<file path="src/rtl/fetch_unit.sv">
// Instruction fetch stage: owns the PC, drives a 1-cycle synchronous instruction
// memory addressed with next-PC, and hands instr/op/pc to decode with zero-bubble redirects.
module fetch_unit #(
  parameter int                 PC_W       = 10,
  parameter int                 INSTR_W    = 9,
  parameter int                 OFF_W      = 6,
  parameter int                 CNT_W      = 16,
  parameter logic [PC_W-1:0]    START_ADDR = {PC_W{1'b0}},
  parameter logic [INSTR_W-1:0] HALT_INSTR = 9'b110000000
) (
  input  logic               clk,
  input  logic               reset,
  input  logic               start,
  input  logic               stall,
  input  logic               branch_taken,
  input  logic [OFF_W-1:0]   branch_offset,
  input  logic               jump,
  input  logic [PC_W-1:0]    jump_target,
  output logic [PC_W-1:0]    imem_addr,
  input  logic [INSTR_W-1:0] imem_rdata,
  output logic [INSTR_W-1:0] instr,
  output logic [5:0]         op,
  output logic [PC_W-1:0]    pc,
  output logic               instr_valid,
  output logic               done,
  output logic [CNT_W-1:0]   fetch_count
);

  typedef enum logic [1:0] {
    S_IDLE  = 2'd0,
    S_PRIME = 2'd1,
    S_RUN   = 2'd2,
    S_DONE  = 2'd3
  } state_t;

  localparam int              EXT_W   = (PC_W > OFF_W) ? PC_W : OFF_W;
  localparam logic [PC_W-1:0] PC_ONE  = {{(PC_W-1){1'b0}}, 1'b1};
  localparam logic [CNT_W-1:0] CNT_MAX = {CNT_W{1'b1}};

  state_t             state_r, state_s;
  logic [PC_W-1:0]    pc_r, pc_s, next_pc_s;
  logic [CNT_W-1:0]   count_r, count_s;
  logic               valid_r, done_r;
  logic               accept_s, halt_s;
  logic [EXT_W-1:0]   off_ext_s;

  // Offset is sign-extended to the wider of the two widths, then truncated so PC math wraps.
  assign off_ext_s = EXT_W'($signed(branch_offset));
  assign accept_s  = (state_r == S_RUN) & ~stall;
  assign halt_s    = accept_s & (imem_rdata == HALT_INSTR);

  // Next-state, next-PC and fetch counter.
  always_comb begin
    state_s   = state_r;
    next_pc_s = pc_r;
    pc_s      = pc_r;
    count_s   = count_r;
    case (state_r)
      S_IDLE: begin
        next_pc_s = START_ADDR;
        if (start) begin
          state_s = S_PRIME;
          pc_s    = START_ADDR;
          count_s = {CNT_W{1'b0}};
        end else begin
          state_s = S_IDLE;
        end
      end
      S_PRIME: begin
        next_pc_s = pc_r;
        state_s   = S_RUN;
      end
      S_RUN: begin
        // A halt parks the PC on itself so DONE holds the halt address.
        if (stall) begin
          next_pc_s = pc_r;
        end else if (halt_s) begin
          next_pc_s = pc_r;
          state_s   = S_DONE;
        end else if (jump) begin
          next_pc_s = jump_target;
        end else if (branch_taken) begin
          next_pc_s = pc_r + off_ext_s[PC_W-1:0];
        end else begin
          next_pc_s = pc_r + PC_ONE;
        end
        pc_s = next_pc_s;
        if (accept_s && (count_r != CNT_MAX)) begin
          count_s = count_r + {{(CNT_W-1){1'b0}}, 1'b1};
        end else begin
          count_s = count_r;
        end
      end
      S_DONE: begin
        next_pc_s = pc_r;
        if (start) begin
          state_s = S_PRIME;
          pc_s    = START_ADDR;
          count_s = {CNT_W{1'b0}};
        end else begin
          state_s = S_DONE;
        end
      end
      default: begin
        state_s   = S_IDLE;
        next_pc_s = START_ADDR;
        pc_s      = START_ADDR;
        count_s   = {CNT_W{1'b0}};
      end
    endcase
  end

  // State, PC, counter and status flag registers.
  always_ff @(posedge clk) begin
    if (reset) begin
      state_r <= S_IDLE;
      pc_r    <= START_ADDR;
      count_r <= {CNT_W{1'b0}};
      valid_r <= 1'b0;
      done_r  <= 1'b0;
    end else begin
      state_r <= state_s;
      pc_r    <= pc_s;
      count_r <= count_s;
      valid_r <= (state_s == S_RUN);
      done_r  <= (state_s == S_DONE);
    end
  end

  assign imem_addr   = next_pc_s;
  assign instr       = imem_rdata;
  assign op          = imem_rdata[INSTR_W-1 -: 6];
  assign pc          = pc_r;
  assign instr_valid = valid_r;
  assign done        = done_r;
  assign fetch_count = count_r;

endmodule

</file>
<file path="config.mk">
export PLATFORM = asap7
export DESIGN_NAME = fetch_unit
export DESIGN_NICKNAME = d
export VERILOG_FILES = /design/src/rtl/fetch_unit.sv
export SDC_FILE = /design/constraint.sdc
export NUM_CORES = 1
export LEC_CHECK = 0
export ABC_AREA = 1
export BUFFER_PORTS_ARGS = -buffer_cell BUFx2_ASAP7_75t_R
export CAP_MARGIN = 30
export CORE_MARGIN = 1
export CORE_UTILIZATION = 49
export CORNER = WC
export CTS_CLUSTER_SIZE = 10
export DETAILED_ROUTE_END_ITERATION = 10
export GPL_TIMING_DRIVEN = 1
export PLACE_DENSITY = 0.78
export SYNTH_ARGS = -nofsm -noshare
export SYNTH_HDL_FRONTEND = slang
export SYNTH_SLANG_ARGS = --single-unit
</file>
<file path="constraint.sdc">
# times in ps, capacitances in fF
create_clock -name clk -period 820 [get_ports clk]
set_input_delay 246 -clock clk [delete_from_list [all_inputs] [get_ports clk]]
set_output_delay 246 -clock clk [all_outputs]
set_load 1 [all_outputs]
</file>
* Word level (Yosys, flattened, before mapping)
Cells that the tools add are included.
** Word-level totals
- Register bits :: 30
- Input port bits :: 31
- Output and inout port bits :: 53
- Word-level logic and storage cells :: 42
** Operators by class
- Add/subtract/negate cells :: 3
- Equal/unequal tests :: 9
- Muxes and demuxes :: 15
- Bitwise logic cells :: 3
- Reduce and logical (&&, ||, !) cells :: 7
** Operator list (count)
- 10-bit 2-to-1 mux :: 5
- 16-bit 2-to-1 mux :: 2
- 16-bit one-hot mux with 2 select lines :: 1
- 10-bit one-hot mux with 3 select lines :: 1
- 10-bit one-hot mux with 2 select lines :: 1
- 16-bit by 1-bit adder with 16-bit output, second input constant :: 1
- 16-bit inequality test, second input constant :: 1
- 10-bit by 1-bit adder with 10-bit output, second input constant :: 1
- 10-bit adder :: 1
- 9-bit equality test, second input constant :: 1
- 2-bit equality test, second input constant :: 4
- 2-bit one-hot mux with 4 select lines :: 1
- 2-bit 2-to-1 mux :: 3
- 2-bit by 1-bit inequality test with 1-bit output, second input constant :: 2
- 2-bit OR reduction :: 2
- 3-bit AND reduction :: 1
- 1-bit bitwise AND :: 2
- 2-bit by 1-bit equality test with 1-bit output, second input constant :: 1
- 2-bit logical NOT :: 1
- 2-bit AND reduction :: 1
- 2-bit nonzero test :: 1
- 1-bit logical AND :: 1
- 1-bit 2-to-1 mux :: 1
- 1-bit inverter :: 1

* Logic depth before layout (Yosys ltp)
Gate-level depths: netlist (run 1).
- Depth after elaboration :: 7
- Gate-level depth with buffers :: 13
- Depth with buffers taken out :: 13

* Least setup slack after synthesis (run 1)
OpenSTA, ideal clock, no wires.
- Path kind :: input-to-output
- From :: in branch_taken
- To :: out imem_addr[6]
- Data arrival time :: 598.0 ps
- Required time :: 574.0 ps
- Path slack :: -24.0 ps
- Stages on the path :: 13
- Path buffers :: 0
- Cell sequence :: INVx1 > OR2x2 > NAND2x2 > FAx1 > INVx1 > NOR2x1 > OA21x2 > NAND2x1 > NAND2x1 > XNOR2x2 > NOR2x1 > OAI21x1 > OAI21x1
** On the way
- Longest elaborated chain between the ends :: 5
** Ends and longest elaborated chain
- from (decl) :: line 15 : input logic branch_taken,
- 10-bit 2-to-1 mux :: line 82 : end else if (branch_taken) begin
- 10-bit 2-to-1 mux :: line 80 : end else if (jump) begin
- 10-bit 2-to-1 mux :: line 77 : end else if (halt_s) begin
- 10-bit 2-to-1 mux :: line 75 : if (stall) begin
- 10-bit one-hot mux with 3 select lines :: line 58 : case (state_r)
- to (decl) :: line 19 : output logic [PC_W-1:0] imem_addr,
Every way passes these cells.

* Final worst setup path (run 1)
Same ends and word-level chain as after synthesis.

==> results of run 1 <==
## metrics by stage
stage / instances / utilization (%) / hold slack, ps / total power [mW] / instance area, µm²
2_1_floorplan: 350 / - / 82.9 / 0.0730 / 39.8
3_3_place_gp: 515 / 61.0 / 86.3 / 0.0819 / 48.7
3_5_place_dp: 515 / 61.0 / 86.3 / 0.0824 / 48.7
4_1_cts: 527 / 63.3 / 86.5 / 0.102 / 50.5
5_1_grt: 532 / 64.1 / 89.1 / 0.106 / 51.2
6_report: 532 / 64.1 / 85.7 / 0.102 / 51.2
## worst max-delay path by stage
stage,start,to,slack (ps),cells past startpoint
finish,branch_taken,imem_addr[6],-74,15
detailed placement,branch_taken,imem_addr[6],-113,14
CTS,branch_taken,imem_addr[6],-75,15
floorplan,branch_taken,imem_addr[6],-15,13
global route,branch_taken,imem_addr[6],-90,15
global placement,branch_taken,imem_addr[6],-100,14
## synthesized netlist by cell type
cell,instances
XNOR2x2,3
OR2x2,3
AOI21x1,19
OR3x1,4
BUFx4f,1
XOR2x2,7
OAI21x1,36
NOR2x2,9
INVx1,43
NOR2x1,38
DFFHQNx1,30
INVx2,11
NOR3x2,3
NAND2x1,37
AO221x1,3
BUFx6f,1
FAx1,1
NAND3x1,3
AO21x1,21
BUFx2,22
NAND2x2,3
BUFx3,1
MAJx2,1
OA21x2,17
NAND3x2,2
AND3x1,17
AND2x2,9
NOR3x1,4
BUFx12f,1
## timing repair
item / in CTS / in global routing
pin swaps: 22 / 12
setup buffers: 5 / 4
endpoints found under the setup margin: 10 / 10
resized for setup: 31 / 5
## power groups by stage
stage / clock, mW / combinational [mW] / sequential, mW
2_1_floorplan: 0 / 0.0304 / 0.0425
3_3_place_gp: 0 / 0.0392 / 0.0427
3_5_place_dp: 0 / 0.0396 / 0.0427
4_1_cts: 0.0197 / 0.0410 / 0.0413
5_1_grt: 0.0209 / 0.0436 / 0.0414
6_report: 0.0195 / 0.0414 / 0.0413
## cells by family (layout without fill, tap and decap cells)
logic type	count (synthesis)	count (layout)	share of synthesized area, %
AND/OR/NAND/NOR	132	132	34.8
AO/OA/AOI/OAI	96	96	26.3
buffers and inverters	80	196	12.0
flip-flops	30	30	22.1
XOR/XNOR	10	10	4.05
adder cells (fa/ha/maj)	2	2	0.846
## per-layer routing
layer | vias up | track usage (%)
M4 | 45 | 3.87
M1 | 1330 | -
M7 | - | 0
M2 | 1665 | 17.2
M5 | 0 | 3.40
M3 | 186 | 18.2
M6 | 0 | 0
## worst reg2reg max path, delay by kind of cell (launching register included)
kind | cells | stage delay [ps]
buf+inv | 4 | 190
flops | 1 | 97
simple gates | 6 | 274
## layout make-up
type / instances / area share, %
multi-input combinational: 240 / 51.9
timing repair buffer: 135 / 21.0
sequential: 30 / 17.1
inverter: 54 / 5.19
tap: 66 / 3.76
clock buffer: 6 / 0.940
clock inverter: 1 / 0.142
## registers in the layout (all words and copies together) (netlist names)
register / count
pc: 10
instr_valid: 1
state_r: 2
done: 1
fetch_count: 16
==> results.yml, run 1 <==
route:
  drc: 0
  postRouteAntennaNets: 0
  m3_length_um: 421
  viasPerCell: 6.06
  drt-wirelength-per-cell_um: 1.61
  first_pass_iters: 3
  highest_layer: "M5"
  wl_um: 856
  wl_m4_um: 90
  vias: 3226
  wl_m2_um: 302
  drt_iter0_drc: 58
synthesis:
  yosys.cell_types.count: 29
  synth_top_cell_area_share_pct: 22.1
  synth_top_cell_by_area: "DFFHQNx1"
  syn_inst: 350
  yosys_warnings: 1
  netlist_area_um2: 39.6
  syn-mean-instance-area_um2: 0.113
  synth_nets: 382
  synth_area_leaders: "DFFHQNx1, OAI21x1, NOR2x1"
  synth-seq-cells: 30
  yosysSeqAreaShare_pct: 22.1
worst_setup_path:
  start_kind: "input pin"
  crit_family: "simple AND/OR/NAND/NOR gates"
  r2r_start: "state_r[1]"
  crit_type: "in2out"
  path_buf_inv: 4
  worstPathMaxFanout: 2
  cp.arrival_ps: 648
  critPathMaxStageDelay_ps: 47
  crit_chain: "BUFx12f > INVx8 > OR2x6 > NAND2x2 > FAx1 > INVx1 > NOR2x1 > OA21x2 > NAND2x2 > NAND2x1 > XNOR2x2 > NOR2x1 > OAI21x1 > OAI21x1 > BUFx3"
  slowest_stage: "OA21x2"
  worst_r2r_endpoint: "fetch_count[6]"
  r2r_cells: 10
  end_kind: "output pin"
  cp.required_ps: 574
  r2r_slack_ps: 237
clock_network:
  path_clk_slew_ps: 46
  cts_max_level: 2
  cts_buffers: 5
  clockBufferDepth: 2
  cts.sinks: 30
  cts_tree: "built"
  insertion_delay_ps: 77
  hold_buffers: 0
  root_buffer: "BUFx2"
finish:
  layout_common_cells: "BUFx2, INVx1, NOR2x1, OAI21x1, NAND2x1"
  fill_cells: 442
  multi_input_area_um2: 26.5
  fin_nets: 498
  syn_to_final_growth_pct: 29.1
  layout_commonest_cell: "BUFx2"
  diodes: 0
  layout-drive-gt1-share_pct: 46.6
  seq_area_um2: 8.75
placement:
  numPortBuffers: 83
  place_ws_ps: -113
  gp_congestion: 0.569
  dp_hpwl_um: 681
timing:
  worst_pin_slew_ps: 150
  fin_crit_ps: 894
  relSlewSlack_pct: 53.2
  rsz0062_at_grt: "yes"
  setup_viol_count_final: 8
  fin_crit_sh_pct: 109
  max_freq_ghz: 1.12
  setup_tns_ps: -461
  skew_ps: 6.38
  hold_viol_final: 0
  drv_slew: 0
  fin_ws_ps: -74.2
floorplan:
  dieArea_um2: 121
  initial_core_util_pct: 49.6
  ios: 84
  chipWidth_um: 11.0
  placementRows: 33
  placeableCoreArea_um2: 79.9
  die-height_um: 11.0
worst_hold_path:
  hold_end: "fetch_count[15]"
  min_from: "fetch_count[15]"
  hold_class: "reg2reg"
  min_delay_path_depth: 1
power_and_ir_drop:
  p_comb_share_pct: 40.5
  power.share.clock_pct: 19.1
  p_sw_share_pct: 37.8
  p_sw_uw: 38.6
  powerDensity_mw_per_mm2: 2000
  p_leak_nw: 675
  pwr-share-seq_pct: 40.4
  p_int_uw: 62.9
  vdd_drop_max_mv: 0.611
run_status:
  violations: "negative setup slack"
  status: "finished, violations left"
flow_run:
  drv_cap: 0
global_route:
  grt_use_total_pct: 8.76
  first_global_vias: 3240
  grt-ovfl-total: 0
  grt_pass1_wl_um: 1400
  grt_max_degree: 16
Power figures use the tool's default switching activity.
==> run 2, diff against run 1 <==
--- a/config.mk
+++ b/config.mk
@@ -8,6 +8,7 @@
 export ABC_AREA = 1
 export BUFFER_PORTS_ARGS = -buffer_cell BUFx2_ASAP7_75t_R
 export CAP_MARGIN = 30
+export CORE_ASPECT_RATIO = 0.7
 export CORE_MARGIN = 1
 export CORE_UTILIZATION = 49
 export CORNER = WC
==> results.yml, run 2 (synthesized netlist as in run 1, its figures left out) <==
run_status:
  status: "finished, violations left"
  violations: "negative setup slack"
route:
  vias: 3222
  viasPerCell: 6.23
  postRouteAntennaNets: 0
  drt_iter0_drc: 38
  first_pass_iters: 4
  drt-wirelength-per-cell_um: 1.67
  drc: 0
  wl_um: 864
finish:
  fin_util_pct: 65.1
  stdcell_count: 517
  fin_nets: 494
  largest_reg_flops: 16
  layout_commonest_cell: "BUFx2"
  fill_cells: 422
  layout-drive-gt1-share_pct: 45.8
  layout_common_cells: "BUFx2, INVx1, NOR2x1"
  syn_to_final_growth_pct: 28.0
  diodes: 0
timing:
  hold_viol_final: 0
  rsz0062_at_grt: "yes"
  fin_crit_sh_pct: 109
  max_freq_ghz: 1.12
  relSlewSlack_pct: 25.2
  fin_crit_ps: 891
  fin_ws_ps: -70.9
  drv_slew: 0
  skew_ps: 5.67
  worst_pin_slew_ps: 239
  setup_viol_count_final: 7
floorplan:
  die-height_um: 9.52
  placementRows: 27
  dieArea_um2: 121
  initial_core_util_pct: 50.8
  placeableCoreArea_um2: 77.9
  ios: 84
  chipWidth_um: 12.7
clock_network:
  cts_buffers: 5
  cts_max_level: 2
  clockBufferDepth: 2
  path_clk_slew_ps: 34
  insertion_delay_ps: 80
  cts_tree: "built"
  root_buffer: "BUFx4"
  cts.sinks: 30
flow_run:
  drv_cap: 0
global_route:
  grt_max_degree: 16
  first_global_vias: 3087
  grt_pass1_wl_um: 1390
  grt-ovfl-total: 0
  grt_use_total_pct: 8.74
worst_setup_path:
  end_kind: "output pin"
  cp.required_ps: 574
  start_kind: "input pin"
  worst_r2r_endpoint: "fetch_count[7]"
  crit_chain: "BUFx12f > BUFx4f > AND3x1 > INVx1 > NAND2x1 > NOR2x1 > OA21x2 > NAND2x2 > NAND2x1 > XNOR2x2 > NOR2x1 > OAI21x1 > OAI21x1 > BUFx3"
  cp.arrival_ps: 645
  r2r_cells: 10
  crit_type: "in2out"
  slowest_stage: "OA21x2"
  critPathMaxStageDelay_ps: 46
  worstPathMaxFanout: 6
  r2r_slack_ps: 236
  r2r_start: "state_r[1]"
placement:
  numPortBuffers: 83
  gp_congestion: 0.578
  dpl.cell_count: 501
  dp_hpwl_um: 691
worst_hold_path:
  min_delay_path_depth: 1
  min_from: "state_r[1]"
  hold_end: "state_r[1]"
  hold_class: "reg2reg"
power_and_ir_drop:
  power_uw: 119
  p_leak_nw: 669
  powerDensity_mw_per_mm2: 2350
  vdd_drop_max_mv: 1.51
-- run 2: how the worst max path moves through the flow --
stage	start	end	slack (ps)	cells after the start
final	branch_taken	imem_addr[6]	-71	14
after CTS	branch_taken	imem_addr[6]	-68	15
after global placement	branch_taken	imem_addr[6]	-102	14
after floorplan	branch_taken	imem_addr[6]	-15	13
after global routing	branch_taken	imem_addr[6]	-91	14
after detailed placement	branch_taken	imem_addr[6]	-106	14
-- run 2: report_power, final --
part           total, mW  leakage, nW  switching (mW)  internal, mW
clock network     0.0372         24.3          0.0133        0.0239
registers         0.0414         79.0         0.00322        0.0381
logic             0.0409          566          0.0229        0.0174
-- run 2: worst max-delay path: cells and delay by family --
family	cells	cell delay (ps)
and+or+nand+nor	6	148
xor gates and xnor gates	1	45
buffers and inverters	4	106
AOI/OAI and AO/OA	3	96
-- run 2: routing by layer --
metal  track usage (%)  wire [µm]  part of all wire (%)
M2                19.4        326                    38
M3                16.6        390                    45
M4                3.92        109                    13
M5                2.63         38                   4.4
M6                   0          0                     0
M7                   0          0                     0
-- run 2: area by class of cell --
type / instances / area (µm²) / area share, %
multi-input cells: 240 / 26.5 / 52.2
clock buffers: 8 / 1.27 / 2.50
well taps: 54 / 1.57 / 3.11
flip-flops and latches: 30 / 8.75 / 17.3
inverters: 54 / 2.64 / 5.20
repair buffers: 130 / 9.96 / 19.6
repair inverters: 1 / 0.0437 / 0.0863
-- run 2: timing repair --
action,in CTS,in global routing
setup endpoints to repair,10,10
endpoints found under the hold margin,0,0
gates cloned,1,0
hold buffers,0,0
setup buffers,3,3
pin swaps,10,5
resized for setup,15,2
-- run 2: metrics by stage --
step	hold slack (ps)	area [µm²]	TNS, ps	setup slack [ps]
2_1_floorplan	82.9	39.8	-15.4	-15.4
3_3_place_gp	85.7	48.1	-697	-102
3_5_place_dp	86.5	48.1	-752	-106
4_1_cts	87.2	50.3	-378	-67.9
5_1_grt	88.8	50.7	-531	-91.2
6_report	86.9	50.7	-404	-70.9
